**config.mk**
```make
export PLATFORM = ihp-sg13g2
export DESIGN_NAME = mem_access_stage
export DESIGN_NICKNAME = d
export VERILOG_FILES = /design/src/rtl/mem_access_stage.sv
export SDC_FILE = /design/constraint.sdc
export NUM_CORES = 1
export LEC_CHECK = 0
export BUFFER_PORTS_ARGS = -buffer_cell sg13g2_buf_4
export CAP_MARGIN = 5
export CORE_MARGIN = 20
export CORE_UTILIZATION = 52
export DETAILED_ROUTE_END_ITERATION = 12
export GPL_ROUTABILITY_DRIVEN = 0
export PLACE_DENSITY = 0.73
export RECOVER_POWER = 50
export SYNTH_ARGS = -nofsm -noshare
export SYNTH_HDL_FRONTEND = slang
export SYNTH_SLANG_ARGS = --single-unit
```
**constraint.sdc**
```tcl
create_clock -name clk -period 6.6 [get_ports clk]
set_input_delay 1.98 -clock clk [delete_from_list [all_inputs] [get_ports clk]]
set_output_delay 1.98 -clock clk [all_outputs]
set_load 0.01 [all_outputs]
```
**src/rtl/mem_access_stage.sv**
```systemverilog
// Memory-access pipeline stage: in-order store buffer that drains one entry per cycle,
// loads read memory combinationally and forward from the youngest matching buffered store.
module mem_access_stage #(
   parameter int SB_DEPTH = 4
) (
   input  logic       clk,
   input  logic       rst_n,
   input  logic       req_valid,
   output logic       req_ready,
   input  logic       req_is_store,
   input  logic [7:0] req_base,
   input  logic [7:0] req_offset,
   input  logic [7:0] req_wdata,
   output logic       wb_valid,
   input  logic       wb_ready,
   output logic [7:0] wb_data,
   output logic [7:0] read_addr,
   input  logic [7:0] read_data,
   output logic [7:0] write_addr,
   output logic [7:0] write_data,
   output logic       mem_write,
   output logic       sb_empty
);

   localparam int DATA_W = 8;
   localparam int PW     = $clog2(SB_DEPTH);

   logic [DATA_W-1:0] r_sb_addr [SB_DEPTH];
   logic [DATA_W-1:0] r_sb_data [SB_DEPTH];
   logic [PW-1:0]     r_head;
   logic [PW-1:0]     r_tail;
   logic [PW:0]       r_count;
   logic              r_wb_valid;
   logic [DATA_W-1:0] r_wb_data;
   logic [DATA_W-1:0] r_raddr;
   logic [DATA_W-1:0] r_waddr;
   logic [DATA_W-1:0] r_wdata;

   logic [DATA_W-1:0] w_ea;
   logic              w_full;
   logic              w_ready;
   logic              w_st_acc;
   logic              w_ld_acc;
   logic              w_pop;
   logic              w_fwd_hit;
   logic [DATA_W-1:0] w_fwd_data;
   logic [PW-1:0]     w_fwd_idx;
   logic [DATA_W-1:0] w_ld_data;

   assign w_ea     = req_base + req_offset;
   assign w_full   = (r_count == (PW+1)'(SB_DEPTH));
   assign w_ready  = !w_full && (!r_wb_valid || wb_ready);
   assign w_st_acc = req_valid && w_ready && req_is_store;
   assign w_ld_acc = req_valid && w_ready && !req_is_store;
   assign w_pop    = (r_count != '0);

   // Scan oldest to youngest so the last match wins; the draining head is still a candidate.
   always_comb begin
      w_fwd_hit  = 1'b0;
      w_fwd_data = '0;
      w_fwd_idx  = '0;
      for (int i = 0; i < SB_DEPTH; i++) begin
         w_fwd_idx = r_head + PW'(i);
         if (((PW+1)'(i) < r_count) && (r_sb_addr[w_fwd_idx] == w_ea)) begin
            w_fwd_hit  = 1'b1;
            w_fwd_data = r_sb_data[w_fwd_idx];
         end
      end
   end

   assign w_ld_data = w_fwd_hit ? w_fwd_data : read_data;

   assign req_ready  = w_ready;
   assign wb_valid   = r_wb_valid;
   assign wb_data    = r_wb_data;
   assign read_addr  = (rst_n && w_ld_acc) ? w_ea : r_raddr;
   assign mem_write  = w_pop;
   assign write_addr = w_pop ? r_sb_addr[r_head] : r_waddr;
   assign write_data = w_pop ? r_sb_data[r_head] : r_wdata;
   assign sb_empty   = (r_count == '0);

   always_ff @(posedge clk) begin
      if (w_st_acc) begin
         r_sb_addr[r_tail] <= w_ea;
         r_sb_data[r_tail] <= req_wdata;
      end
   end

   always_ff @(posedge clk or negedge rst_n) begin
      if (!rst_n) begin
         r_head     <= '0;
         r_tail     <= '0;
         r_count    <= '0;
         r_wb_valid <= 1'b0;
         r_wb_data  <= '0;
         r_raddr    <= '0;
         r_waddr    <= '0;
         r_wdata    <= '0;
      end else begin
         if (w_st_acc) begin
            r_tail <= r_tail + 1'b1;
         end
         if (w_pop) begin
            r_head  <= r_head + 1'b1;
            r_waddr <= r_sb_addr[r_head];
            r_wdata <= r_sb_data[r_head];
         end
         case ({w_st_acc, w_pop})
            2'b10:   r_count <= r_count + 1'b1;
            2'b01:   r_count <= r_count - 1'b1;
            default: r_count <= r_count;
         endcase
         if (w_ld_acc) begin
            r_wb_valid <= 1'b1;
            r_wb_data  <= w_ld_data;
            r_raddr    <= w_ea;
         end else if (wb_ready) begin
            r_wb_valid <= 1'b0;
         end
      end
   end

endmodule

```
**ihp-sg13g2_excerpts/config.mk**
```make
# Excerpt of ihp-sg13g2/config.mk
# A value set with ?= is a default, which the design's own settings replace.
export DONT_USE_CELLS += \
sg13g2_lgcp_1 \
sg13g2_sighold \
sg13g2_slgcp_1 \
sg13g2_dfrbp_2
export CORE_MARGIN ?= 17.5
export PLACE_DENSITY ?= 0.65
export MIN_ROUTING_LAYER    ?= Metal2
export MAX_ROUTING_LAYER    ?= Metal5
```
**ihp-sg13g2_excerpts/tech.lef**
```lef
# Excerpt of ihp-sg13g2/lef/sg13g2_tech.lef
LAYER Metal2
  TYPE ROUTING ;
  DIRECTION VERTICAL ;
  PITCH 0.48 ;
  WIDTH 0.20 ;
END Metal2
LAYER Metal3
  TYPE ROUTING ;
  DIRECTION HORIZONTAL ;
  PITCH 0.42 ;
  WIDTH 0.20 ;
END Metal3
LAYER Metal4
  TYPE ROUTING ;
  DIRECTION VERTICAL ;
  PITCH 0.48 ;
  WIDTH 0.20 ;
END Metal4
LAYER Metal5
  TYPE ROUTING ;
  DIRECTION HORIZONTAL ;
  PITCH 0.42 ;
  WIDTH 0.20 ;
END Metal5
# Excerpt of ihp-sg13g2/lef/sg13g2_stdcell.lef
SITE CoreSite
  CLASS CORE ;
  SIZE 0.48 BY 3.78 ;
END CoreSite
```
**ihp-sg13g2_excerpts/setRC.tcl**
```tcl
# Excerpt of ihp-sg13g2/setRC.tcl
# Resistance in kohm and capacitance in pF, per um of wire. Final timing uses extracted values instead.
set_layer_rc -layer Metal2 -resistance 2.53519E-03 -capacitance 1.69121E-04
set_layer_rc -layer Metal3 -resistance 1.54329E-03 -capacitance 1.82832E-04
set_layer_rc -layer Metal4 -resistance 6.31424E-04 -capacitance 1.66454E-04
set_layer_rc -layer Metal5 -resistance 6.84051E-04 -capacitance 8.57431E-05
set_wire_rc -signal -resistance 2.07259E-03 -capacitance 1.73072E-04
set_wire_rc -clock -resistance 2.48603E-03 -capacitance 1.44812E-04
```
**ihp-sg13g2_excerpts/cells.lib**
```liberty
/* Excerpt of the cell library that the flow read, with its values unchanged. Cells: for some kinds
   of gate, the type with the most total area after synthesis of run 1. It also covers part of the
   worst setup path after layout of run 1. Delay tables are given for some arcs of that path. Other
   cells, attributes and tables are omitted. */
/* ihp-sg13g2/lib/sg13g2_stdcell_typ_1p20V_25C.lib */
library (sg13g2_stdcell_typ_1p20V_25C) {
  delay_model : table_lookup;
  capacitive_load_unit (1,pf);
  leakage_power_unit : "1pW";
  time_unit : "1ns";
  voltage_unit : "1V";
  input_threshold_pct_fall : 50;
  input_threshold_pct_rise : 50;
  nom_temperature : 25;
  nom_voltage : 1.2;
  output_threshold_pct_fall : 50;
  output_threshold_pct_rise : 50;
  slew_lower_threshold_pct_fall : 20;
  slew_lower_threshold_pct_rise : 20;
  slew_upper_threshold_pct_fall : 80;
  slew_upper_threshold_pct_rise : 80;
  operating_conditions (sg13g2_stdcell_typ_1p20V_25C) {
    process : 1;
    temperature : 25;
    voltage : 1.2;
  }
  lu_table_template (TIMING_DELAY_7x7ds1) {
    variable_1 : input_net_transition;
    variable_2 : total_output_net_capacitance;
  }
  cell (sg13g2_a21oi_2) {
    area : 14.5152;
    pin (Y) {
      direction : "output";
      function : "!((A1*A2)+B1)";
      max_capacitance : 0.6;
      timing () {
        related_pin : "A2";
        timing_sense : negative_unate;
        timing_type : combinational;
        cell_fall (TIMING_DELAY_7x7ds1) {
          index_1 ("0.0186, 0.0966, 0.174, 0.3294, 0.6408, 1.263, 2.5074");
          index_2 ("0.001, 0.0468, 0.078, 0.1296, 0.216, 0.36, 0.6");
          values ( \
            "0.0407251, 0.137925, 0.202065, 0.307787, 0.48467, 0.778815, 1.269", \
            "0.0687005, 0.175312, 0.239961, 0.345859, 0.522582, 0.817359, 1.30722", \
            "0.0866366, 0.20758, 0.274904, 0.381935, 0.558917, 0.853367, 1.34405", \
            "0.11129, 0.26087, 0.336004, 0.449969, 0.630277, 0.925324, 1.41572", \
            "0.144108, 0.344108, 0.436008, 0.566609, 0.763178, 1.06845, 1.56157", \
            "0.187736, 0.467709, 0.587161, 0.751876, 0.984449, 1.32542, 1.84446", \
            "0.247789, 0.635837, 0.80511, 1.02643, 1.32488, 1.7403, 2.3329" \
          );
        }
      }
    }
    pin (A1) {
      direction : "input";
      capacitance : 0.00581304;
      rise_capacitance : 0.00575811;
      fall_capacitance : 0.00586796;
    }
    pin (A2) {
      direction : "input";
      capacitance : 0.00608028;
      rise_capacitance : 0.00617136;
      fall_capacitance : 0.0059892;
    }
    pin (B1) {
      direction : "input";
      capacitance : 0.00564011;
      rise_capacitance : 0.00578165;
      fall_capacitance : 0.00549856;
    }
  }
  cell (sg13g2_dfrbpq_1) {
    area : 48.9888;
    cell_leakage_power : 510.516;
    pin (Q) {
      direction : "output";
      function : "IQ";
      max_capacitance : 0.3;
    }
    pin (CLK) {
      direction : "input";
      capacitance : 0.00276968;
      rise_capacitance : 0.00296935;
      fall_capacitance : 0.00253673;
    }
    pin (D) {
      direction : "input";
      capacitance : 0.00141962;
      rise_capacitance : 0.00140953;
      fall_capacitance : 0.00142972;
    }
    pin (RESET_B) {
      direction : "input";
      capacitance : 0.00508666;
      rise_capacitance : 0.00509659;
      fall_capacitance : 0.00507838;
    }
    ff (IQ,IQN) {
      clear : "RESET_B'";
      clocked_on : "CLK";
      next_state : "D";
    }
  }
  cell (sg13g2_mux2_1) {
    area : 18.144;
    cell_leakage_power : 246.339;
    pin (X) {
      direction : "output";
      function : "(!S*A0)+(S*A1)";
      max_capacitance : 0.3;
    }
    pin (A0) {
      direction : "input";
      capacitance : 0.00278055;
      rise_capacitance : 0.00282301;
      fall_capacitance : 0.00273808;
    }
    pin (A1) {
      direction : "input";
      capacitance : 0.00288461;
      rise_capacitance : 0.0029269;
      fall_capacitance : 0.00284232;
    }
    pin (S) {
      direction : "input";
      capacitance : 0.00505031;
      rise_capacitance : 0.00509659;
      fall_capacitance : 0.00500403;
    }
  }
  cell (sg13g2_o21ai_1) {
    area : 9.072;
    cell_leakage_power : 126.64;
    pin (Y) {
      direction : "output";
      function : "!((A1+A2)*B1)";
      max_capacitance : 0.3;
      timing () {
        related_pin : "A2";
        timing_sense : negative_unate;
        timing_type : combinational;
        cell_fall (TIMING_DELAY_7x7ds1) {
          index_1 ("0.0186, 0.0966, 0.174, 0.3294, 0.6408, 1.263, 2.5074");
          index_2 ("0.001, 0.0234, 0.039, 0.0648, 0.108, 0.18, 0.3");
          values ( \
            "0.0393224, 0.133673, 0.19786, 0.304057, 0.481726, 0.777599, 1.27088", \
            "0.0625656, 0.168741, 0.233757, 0.340186, 0.518086, 0.81456, 1.30742", \
            "0.0752713, 0.197652, 0.26575, 0.373535, 0.551716, 0.848064, 1.34173", \
            "0.0903018, 0.244209, 0.320506, 0.435625, 0.617644, 0.914489, 1.40805", \
            "0.105905, 0.314431, 0.408094, 0.540585, 0.739224, 1.04678, 1.54334", \
            "0.119384, 0.412472, 0.536391, 0.703169, 0.938571, 1.28172, 1.80436", \
            "0.127418, 0.532428, 0.707497, 0.935265, 1.23622, 1.65535, 2.25106" \
          );
        }
      }
    }
    pin (A1) {
      direction : "input";
      capacitance : 0.00337155;
      rise_capacitance : 0.00346418;
      fall_capacitance : 0.00327892;
    }
    pin (A2) {
      direction : "input";
      capacitance : 0.0033406;
      rise_capacitance : 0.00352754;
      fall_capacitance : 0.00315366;
    }
    pin (B1) {
      direction : "input";
      capacitance : 0.00320963;
      rise_capacitance : 0.00329962;
      fall_capacitance : 0.00311964;
    }
  }
  cell (sg13g2_xnor2_1) {
    area : 14.5152;
    pin (Y) {
      direction : "output";
      function : "!(A^B)";
      max_capacitance : 0.3;
      timing () {
        related_pin : "A";
        timing_sense : non_unate;
        timing_type : combinational;
        cell_rise (TIMING_DELAY_7x7ds1) {
          index_1 ("0.0186, 0.0966, 0.174, 0.3294, 0.6408, 1.263, 2.5074");
          index_2 ("0.001, 0.0234, 0.039, 0.0648, 0.108, 0.18, 0.3");
          values ( \
            "0.0543961, 0.186415, 0.276347, 0.425112, 0.673708, 1.0878, 1.77715", \
            "0.0819378, 0.218583, 0.308879, 0.457737, 0.706543, 1.12047, 1.81123", \
            "0.0990472, 0.246367, 0.337443, 0.486359, 0.735361, 1.15033, 1.8393", \
            "0.12188, 0.295512, 0.392438, 0.544284, 0.793939, 1.20834, 1.89846", \
            "0.150674, 0.374493, 0.486539, 0.652652, 0.911142, 1.32857, 2.01918", \
            "0.186094, 0.487448, 0.627663, 0.825129, 1.11529, 1.55645, 2.25615", \
            "0.232454, 0.638056, 0.827124, 1.08221, 1.43543, 1.94333, 2.70026" \
          );
        }
      }
    }
    pin (A) {
      direction : "input";
      capacitance : 0.00562179;
      rise_capacitance : 0.00565498;
      fall_capacitance : 0.0055886;
    }
    pin (B) {
      direction : "input";
      capacitance : 0.00508831;
      rise_capacitance : 0.00510961;
      fall_capacitance : 0.00506701;
    }
  }
}
```
Cells and area after synthesis of run 1, for the excerpt's cell types

Cells by type:

| library cell     | number | area (µm²) |
|---|---|---|
| dfrbpq_1         | 104    | 5094.8 |
| mux2_1           | 139    | 2522.0 |
| o21ai_1          | 73     | 662.3 |
| xnor2_1          | 30     | 435.5 |
| a21oi_2          | 1      | 14.5 |
| other types (29) | 368    | 3891.7 |
| all cells        | 715    | 12620.7 |

Worst setup path after layout of run 1, arc by arc

Loads are pin plus wire capacitance. Wire resistance can move a delay away from a plain table lookup.

Path kind: input port to output port
Input arrival: 1.9800 ns

Arcs:

| library cell | arc     | edges        | input wire delay (ns) | input slew (ns) | fanout | load (pF) | arc delay (ns) |
|---|---|---|---|---|---|---|---|
| buf_1        | A to X  | rise to rise | 0.0000                | 0.0001          | 5      | 0.0246    | 0.1106 |
| nand3_1      | C to Y  | rise to fall | 0.0001                | 0.1064          | 1      | 0.0036    | 0.1016 |
| a221oi_1     | B2 to Y | fall to rise | 0.0000                | 0.0591          | 6      | 0.0399    | 0.4681 |
| a21oi_2      | A2 to Y | rise to fall | 0.0007                | 0.5448          | 7      | 0.0313    | 0.2558 |
| nor2_2       | B to Y  | fall to rise | 0.0004                | 0.1758          | 2      | 0.0145    | 0.1226 |
| xnor2_1      | A to Y  | rise to rise | 0.0001                | 0.1005          | 7      | 0.0451    | 0.3449 |
| o21ai_1      | A2 to Y | rise to fall | 0.0005                | 0.4004          | 1      | 0.0051    | 0.1245 |
| buf_4        | A to X  | fall to fall | 0.0000                | 0.0842          | 1      | 0.0127    | 0.1021 |

Data arrival time: 3.6122 ns
Data required time: 4.6200 ns
Slack: 1.0078 ns

==> impl_metrics.yaml, run 1 <==
clocking:
  cts_tree: "done"
  clock_latency_ps: 300
  cts_inserted_buffers: 17
  hold_buffers: 0
  cts-root-buf: "buf_8"
  clock_path_buffers: 2
  postCtsSetupBuffers: 0
  clkSinkCount: 104
  htreeDepth: 4
  cts_resized: 0
  clk_pin_slew_ps: 30
critical_path:
  cpPeakStageDelay_ps: 470
  slowest_stage: "a221oi_1"
  setup.worst_path.class: "in2out"
  critPathLaunchType: "input port"
  r2r_end: "wb_data[2]$_DFFE_PN0P_"
  ff2ff_path_depth: 14
  crit_chain: "buf_1 -> nand3_1 -> a221oi_1 -> a21oi_2 -> nor2_2 -> xnor2_1 -> o21ai_1 -> buf_4"
  cp-end-kind: "output pin"
  crit_arrival_ps: 3610
  cp.required_ps: 4620
  worstReg2RegStart: "r_head[1]$_DFFE_PN0P_"
  critPathMaxFanout: 7
  reg2reg_setup_slack_ps: 3580
die:
  die_h_um: 195.8
  io_pins: 73
  rows: 40
  taps: 0
  die_area_um2: 38330
  die_x_um: 195.8
  initial_utilization_pct: 53.67
  core_area_um2: 23510
placement:
  dp_hpwl_mm: 20.36
  dpl.cell_count: 843
  place.port_buffers: 72
sta:
  rsz0062_at_grt: "no"
  max-slew-margin-rel_pct: 66.94
  drv_fanout: 1
  setup_viol_count_final: 0
  fin_tns_setup_ps: 0
  finalCriticalPeriod_ps: 5592
  fin_hold_ws_ps: 281.6
  min_period_over_period_pct: 84.73
  hold_violations: 0
  finClkSkew_ps: 6.263
  fmax_mhz: 178.8
  slew_viol_final: 0
  worst_pin_slew_ps: 829.1
routing:
  vias: 5751
  avgRoutedWirePerCell_um: 29.18
  first_iter_violations: 274
  wirelength_mm: 25.33
  via_per_inst: 6.626
  dr.pass1.iters: 5
  drc: 0
  antenna_left: 0
logic_synthesis:
  postSynthCellCount: 715
  ys_seq_area_share_pct: 40.37
  synth_common_cells: "139 x mux2_1, 104 x dfrbpq_1, 85 x nand2_1, 73 x o21ai_1, 37 x buf_1"
  synth-seq-cells: 104
  ys_types: 34
  synth-main-ff-cell: "dfrbpq_1"
  ys_warn_count: 1
  synth.area.top_cells: "dfrbpq_1 40%, mux2_1 20%, o21ai_1 5.2%, nand2_1 4.9%, mux4_1 4.8%"
  synth_top_cell_area_share_pct: 40.37
  synthesis.area_um2: 12620
  yosysTopAreaCell: "dfrbpq_1"
  yosysMostFrequentCell: "mux2_1"
  avgSynthCellArea_um2: 17.65
global_routing:
  grt_pass1_wl_mm: 39.50
  grt_usage_pct: 8.804
  grt_max_degree: 17
  grt_pass1_vias: 5878
  gr-total-overflow: 0
  antenna_found_initial: 0
min_path:
  holdCritStartpoint: "r_raddr[7]$_DFFE_PN0P_"
  hold_depth: 2
  hp-class: "reg2reg"
  whs_endpoint: "r_raddr[7]$_DFFE_PN0P_"
cells_and_area:
  nets: 899
  final_layout_size_suffix_gt1_share_pct: 9.332
  fin_cells: 868
  syn_to_final_growth_pct: 16.17
  n_antenna_cell: 0
flow_run:
  max_cap_viol_count: 0
outcome:
  violations: "max-fanout violations"
  outcome: "finished, violations left"
power:
  ir_drop_mv: 3.610
  leakagePower_nw: 655.9
  power_density_nw_per_um2: 220.6
==> per-layer routing <==
layer	up-vias	GRT usage [%]	wire length (µm)
Metal1	2876	-	-
Metal5	-	0	0
Metal3	204	14.11	11640
Metal2	2671	21.72	12490
Metal4	0	0.2646	1199
==> stage by stage <==
stage | utilization, % | setup slack [ps] | power (mW) | cell area (µm²)
global route | 62.35 | 850.9 | 3.397 | 14660
global placement | 59.14 | 1151 | 2.629 | 13910
finish | 62.35 | 1008 | 3.235 | 14660
floorplan | - | 1645 | 2.309 | 13080
detailed placement | 59.14 | 1098 | 2.679 | 13910
CTS | 62.51 | 1090 | 3.242 | 14700
==> area by class of cell <==
type / count / area (µm²)
clock inverter: 8 / 43.55
timing repair buffer: 126 / 1401
fill: 1171 / 8852
sequential: 104 / 5095
tie: 64 / 464.5
inverter: 25 / 136.1
clock buffer: 17 / 749.3
multi-input combinational: 524 / 6773
==> cell usage in the layout (no fill, tap or decap), types with 7 or more instances in the layout <==
master | netlist | layout
nand2_1 | 85 | 85
dlygate4sd2_1 | 0 | 8
nor2_1 | 16 | 16
xnor2_1 | 30 | 30
inv_1 | 25 | 33
buf_4 | 8 | 59
nand4_1 | 34 | 34
xor2_1 | 16 | 16
o21ai_1 | 73 | 73
buf_16 | 1 | 16
mux2_1 | 139 | 139
a21oi_1 | 19 | 19
nand3_1 | 22 | 22
tiehi | 1 | 64
dfrbpq_1 | 104 | 104
buf_1 | 37 | 59
and2_1 | 7 | 7
a21o_1 | 14 | 14
mux4_1 | 16 | 16
==> how the worst max path moves through the flow <==
stage	startpoint	end	cells past startpoint
finish	req_offset[0]	read_addr[4]	8
global route	req_offset[0]	read_addr[4]	8
CTS	req_offset[0]	read_addr[7]	8
detailed placement	req_offset[0]	read_addr[7]	8
global placement	req_offset[0]	read_addr[7]	8
floorplan	req_offset[2]	read_addr[7]	10
==> registers in the layout (all words and copies together), names as in the netlist <==
signal and flops:
r_count 3, r_sb_addr 32, r_raddr 8, r_waddr 8
r_wdata 8, wb_valid 1, r_tail 2, r_head 2
r_sb_data 32, wb_data 8
==> cells by family after synthesis <==
family / synth area share (%)
AND/OR/NAND/NOR: 14.45
multiplexers: 24.81
AO/OA/AOI/OAI: 9.113
flip-flops: 40.37
buffers and inverters: 5.909
XOR/XNOR: 5.290
other: 0.05751
==> critical path: cells and delay by family <==
| kind | cells | cell delay (ps) |
|---|---|---|
| and+or+nand+nor | 2 | 220 |
| buffers and inverters | 2 | 210 |
| AOI/OAI and AO/OA | 3 | 850 |
| xor gates and xnor gates | 1 | 340 |
==> power breakdown <==
| part | internal [mW] | total (mW) | switching, mW |
|---|---|---|---|
| registers | 1.21 | 1.35 | 0.131 |
| clock network | 0.366 | 0.553 | 0.186 |
| logic | 0.708 | 1.34 | 0.629 |
| total | 2.29 | 3.24 | 0.947 |
Note: power is estimated with default switching activity, not from simulation.
==> run 2, diff against run 1 <==
- PLACE_DENSITY: 0.73 -> 0.75
- clock period: 6.6 -> 4.75 ns (I/O delays scaled with it)
==> run 2 against run 1 <==
Effect of this change: the run still ends with max-fanout violations unresolved; clock-buffer cell count unchanged; first-iteration DRC count up 45%; sequential power up 39%; die area unchanged; cell area about the same; worst setup slack worse by 440 ps; global-route usage up 0.29 points; utilization about the same; critical path type unchanged; critical endpoint is now read_addr[6]; largest power group unchanged.
==> impl_metrics.yaml, run 2 (same netlist as run 1, synthesis figures left out) <==
clocking:
  cts_tree: "done"
  postCtsSetupBuffers: 0
  htreeDepth: 4
  clk_pin_slew_ps: 30
  clkSinkCount: 104
  clock_latency_ps: 300
  cts_resized: 0
  clock_path_buffers: 2
  hold_buffers: 0
  cts_inserted_buffers: 17
  cts-root-buf: "buf_8"
power:
  leakagePower_nw: 651.9
  power_density_nw_per_um2: 307.9
  power_frac_seq_pct: 41.7
  p_switching_mw: 1.337
  ir_drop_mv: 14.42
  netSwitchingFraction_pct: 29.61
  p_int_mw: 3.179
  p_comb_share_pct: 41.2
  power.share.clock_pct: 17.1
critical_path:
  critPathBufInv: 3
  timing.critical_path.mode_cell: "buf_1"
  cp.depth: 9
  cp-endpoint: "read_addr[6]"
  crit_arrival_ps: 2760
  worstReg2RegStart: "r_head[0]$_DFFE_PN0P_"
  r2r_end: "wb_data[3]$_DFFE_PN0P_"
  critPathMaxFanout: 6
  cp-end-kind: "output pin"
  critPathLaunchType: "input port"
  cpPeakStageDelay_ps: 270
  ff2ff_path_depth: 12
  setup.worst_path.class: "in2out"
  cp_top_family: "compound AO/OA/AOI/OAI gates"
  crit_chain: "buf_1 -> nand3_1 -> a221oi_1 -> buf_1 -> a21o_1 -> a21oi_1 -> nor3_1 -> o21ai_1 -> buf_4"
  slowest_stage: "nor3_1"
  cp.required_ps: 3320
  crit_path_start: "req_offset[0]"
  reg2reg_setup_slack_ps: 1830
die:
  die_h_um: 195.8
  die_x_um: 195.8
  io_pins: 73
  die_area_um2: 38330
  rows: 40
  core_area_um2: 23510
  initial_utilization_pct: 53.67
  taps: 0
cells_and_area:
  largest_registers: "r_sb_addr: 32 flops, r_sb_data: 32 flops"
  utilization_pct: 62.38
  final_cell_mix: "139 x mux2_1, 104 x dfrbpq_1, 85 x nand2_1"
  fin_area_um2: 14670
  final_common_cell: "mux2_1"
  syn_to_final_growth_pct: 16.23
  n_antenna_cell: 0
  fin_cells: 873
  final_layout_size_suffix_gt1_share_pct: 9.393
  nets: 904
  nFillCells: 1187
routing:
  drc: 0
  wl_metal3_mm: 11.71
  wirelength_mm: 26.11
  avgRoutedWirePerCell_um: 29.91
  wl_metal4_mm: 1.243
  vias: 5874
  metal2_length_mm: 13.10
  via_per_inst: 6.729
  first_iter_violations: 398
  dr.pass1.iters: 5
  antenna_left: 0
sta:
  fin_tns_setup_ps: 0
  setup_viol_count_final: 0
  worst_pin_slew_ps: 466.0
  fmax_mhz: 239.2
  rsz0062_at_grt: "no"
  finClkSkew_ps: 6.278
  setup_ws_ps: 569.9
  slew_viol_final: 0
  drv_fanout: 1
  max-slew-margin-rel_pct: 81.41
  hold_violations: 0
  min_period_over_period_pct: 88.00
  finalCriticalPeriod_ps: 4180
global_routing:
  grt_usage_pct: 9.094
  grt_pass1_wl_mm: 40.87
  grt_max_degree: 17
  gr-total-overflow: 0
  antenna_found_initial: 0
  grt_pass1_vias: 5969
placement:
  dp_hpwl_mm: 20.89
  place_area_um2: 13940
  dpl_worst_slack_ps: 656.8
  dpl.cell_count: 848
  place.port_buffers: 72
outcome:
  outcome: "finished, violations left"
  violations: "max-fanout violations"
min_path:
  hp-class: "reg2reg"
flow_run:
  max_cap_viol_count: 0
==> run 2: power groups by stage <==
stage / clock (mW) / sequential [mW] / combinational, mW
final: 0.774 / 1.88 / 1.86
after global routing: 0.812 / 1.91 / 2.00
after CTS: 0.779 / 1.89 / 1.85
after detailed placement: 0 / 1.89 / 1.84
after global placement: 0 / 1.86 / 1.77
after floorplan: 0 / 1.81 / 1.40
==> run 2: how the worst min path moves through the flow <==
| stage | startpoint | depth (start not counted) | endpoint |
|---|---|---|---|
| after floorplan | r_raddr[0]$_DFFE_PN0P_ | 2 | r_raddr[0]$_DFFE_PN0P_ |
| after CTS | r_raddr[3]$_DFFE_PN0P_ | 2 | r_raddr[3]$_DFFE_PN0P_ |
| final | r_raddr[3]$_DFFE_PN0P_ | 2 | r_raddr[3]$_DFFE_PN0P_ |
| after global routing | r_raddr[3]$_DFFE_PN0P_ | 2 | r_raddr[3]$_DFFE_PN0P_ |
| after global placement | r_raddr[3]$_DFFE_PN0P_ | 2 | r_raddr[3]$_DFFE_PN0P_ |
| after detailed placement | r_raddr[3]$_DFFE_PN0P_ | 2 | r_raddr[3]$_DFFE_PN0P_ |
==> run 2: final cells by class <==
type	count	area, µm²	share of cell area, %
repair buffers	131	1408	9.598
clock buffers	17	749.3	5.108
inverters	25	136.1	0.9276
flip-flops and latches	104	5095	34.73
tie cells	64	464.5	3.166
multi-input cells	524	6773	46.17
clock inverters	8	43.55	0.2968
==> run 2: through the flow <==
stage / power, mW / hold slack [ps]
after floorplan: 3.208 / 262.6
after global placement: 3.634 / 272.1
after detailed placement: 3.728 / 278.8
after CTS: 4.515 / 287.4
after global routing: 4.728 / 302.9
final: 4.516 / 288.4
==> run 2: worst reg2reg max path, delay by kind of cell, from the launching register on <==
kind | cells | stage delay [ps]
mux | 1 | 310
xor+xnor | 1 | 120
flops | 1 | 270
compound gates | 1 | 160
simple gates | 6 | 1280
buf+inv | 3 | 670
==> run 2: per-layer routing <==
| metal | vias to the layer above | global-route usage [%] | part of all wire [%] |
|---|---|---|---|
| Metal5 | - | 0 | 0.21 |
| Metal1 | 2890 | - | - |
| Metal2 | 2757 | 22.71 | 50 |
| Metal4 | 12 | 0.2186 | 4.8 |
| Metal3 | 215 | 14.40 | 45 |
==> run 3, diff against run 2 <==
- CORE_UTILIZATION: 52 -> 55
- PLACE_DENSITY: 0.75 -> 0.79
- RECOVER_POWER: 50 -> 25
==> run 3 against run 2 <==
Effect of this change: the flow still finishes with violations (max-fanout violations); fmax shrank 2.2%; critical path depth decreased by 1; sequential power about the same; register-to-register slack lost 20 ps; sequential share of layout area down 0.12 points; utilization grew 3.7 points; worst setup slack got worse by 96 ps; total power down 0.66%; combinational power hardly changed; clock power decreased by 0.8%; hold slack worse by 4.2 ps; wire length shrank 4.5%; largest cell class unchanged.
==> impl_metrics.yaml, run 3 (same netlist as run 1, synthesis figures left out) <==
outcome:
  outcome: "finished, violations left"
  violations: "max-fanout violations"
cells_and_area:
  final_layout_size_suffix_gt1_share_pct: 10.55
  final_cell_mix: "139 x mux2_1, 104 x dfrbpq_1, 85 x nand2_1"
  nets: 903
  largest_registers: "r_sb_addr: 32 flops, r_sb_data: 32 flops"
  utilization_pct: 66.04
  nFillCells: 1062
  final_common_cell: "mux2_1"
  n_antenna_cell: 0
  fin_cells: 872
  fin_area_um2: 14720
  syn_to_final_growth_pct: 16.63
critical_path:
  slowest_stage: "a221oi_1"
  critPathMaxFanout: 6
  crit_chain: "buf_4 -> nand3_1 -> a221oi_1 -> a21o_1 -> a21o_1 -> nand2b_1 -> o21ai_1 -> buf_4"
  crit_arrival_ps: 2850
  cp.required_ps: 3320
  critPathLaunchType: "input port"
  cpPeakStageDelay_ps: 440
  cp-end-kind: "output pin"
  setup.worst_path.class: "in2out"
routing:
  antenna_left: 0
  drc: 0
  wirelength_mm: 24.94
  avgRoutedWirePerCell_um: 28.60
  dr.pass1.iters: 4
  via_per_inst: 6.503
  vias: 5671
  first_iter_violations: 321
die:
  initial_utilization_pct: 56.62
  taps: 0
  die_area_um2: 36670
  die_x_um: 191.5
  rows: 39
  core_area_um2: 22290
  io_pins: 73
  die_h_um: 191.5
global_routing:
  grt_pass1_vias: 5833
  grt_pass1_wl_mm: 38.69
  gr-total-overflow: 0
  grt_max_degree: 17
  antenna_found_initial: 0
  grt_usage_pct: 9.178
sta:
  fin_tns_setup_ps: 0
  drv_fanout: 1
  min_period_over_period_pct: 90.02
  fin_hold_ws_ps: 284.3
  finClkSkew_ps: 4.736
  slew_viol_final: 0
  max-slew-margin-rel_pct: 79.61
  setup_viol_count_final: 0
  rsz0062_at_grt: "no"
  hold_violations: 0
  finalCriticalPeriod_ps: 4276
  fmax_mhz: 233.9
  worst_pin_slew_ps: 511.3
  setup_ws_ps: 473.8
clocking:
  clock_path_buffers: 2
  cts_tree: "done"
  clk_pin_slew_ps: 30
  cts-root-buf: "buf_8"
  clkSinkCount: 104
  clock_latency_ps: 300
  htreeDepth: 4
  hold_buffers: 0
  cts_inserted_buffers: 17
  postCtsSetupBuffers: 0
  cts_resized: 0
placement:
  dp_hpwl_mm: 19.85
  place_area_um2: 13930
  dpl.cell_count: 847
  place.port_buffers: 72
  dpl_worst_slack_ps: 518.5
flow_run:
  max_cap_viol_count: 0
power:
  ir_drop_mv: 2.423
  leakagePower_nw: 578.5
  p_total_mw: 4.486
  power_density_nw_per_um2: 304.8
min_path:
  hp-class: "reg2reg"
run 3: cell count changes in the layout (fill, tap and decap cells not counted):
cell	before	now
buf_4	60	70
buf_1	68	59
dlygate4sd2_1	3	1
run 3: worst max-delay path, delay by kind of cell:
family	cells	cell delay (ps)
compound gates	4	1020
buf+inv	2	200
simple gates	2	200
run 3: layout make-up:
cell class / count / area, µm² / share of cell area (%)
Tie cell: 64 / 464.5 / 3.155
Timing Repair Buffer: 130 / 1459 / 9.910
Sequential cell: 104 / 5095 / 34.61
Inverter: 25 / 136.1 / 0.9244
Multi-Input combinational cell: 524 / 6773 / 46.01
Clock inverter: 8 / 43.55 / 0.2958
Clock buffer: 17 / 749.3 / 5.091
run 3: power by group:
part / switching, mW / total, mW / internal [mW]
clock network: 0.259 / 0.768 / 0.509
logic: 0.848 / 1.84 / 0.988
registers: 0.194 / 1.88 / 1.69
total: 1.30 / 4.49 / 3.18
run 3: worst paths after layout:
kind | from | cells after the start | slack, ps | endpoint
max in group asynchronous | rst_n | 4 | 2430 | wb_data[2]$_DFFE_PN0P_
min in group asynchronous | rst_n | 1 | 1500 | r_waddr[5]$_DFF_PN0_
max | req_offset[0] | 8 | 470 | read_addr[7]
min | r_raddr[6]$_DFFE_PN0P_ | 2 | 280 | r_raddr[6]$_DFFE_PN0P_
min reg2reg | r_raddr[6]$_DFFE_PN0P_ | 2 | 280 | r_raddr[6]$_DFFE_PN0P_
max reg2reg | r_head[1]$_DFFE_PN0P_ | 13 | 1810 | wb_data[1]$_DFFE_PN0P_
run 3: routing by layer:
metal / vias up / track usage [%] / wire, µm
Metal5: - / 0 / 8
Metal4: 4 / 0.3196 / 931
Metal3: 176 / 14.71 / 11400
Metal2: 2607 / 22.61 / 12610
Metal1: 2884 / - / -
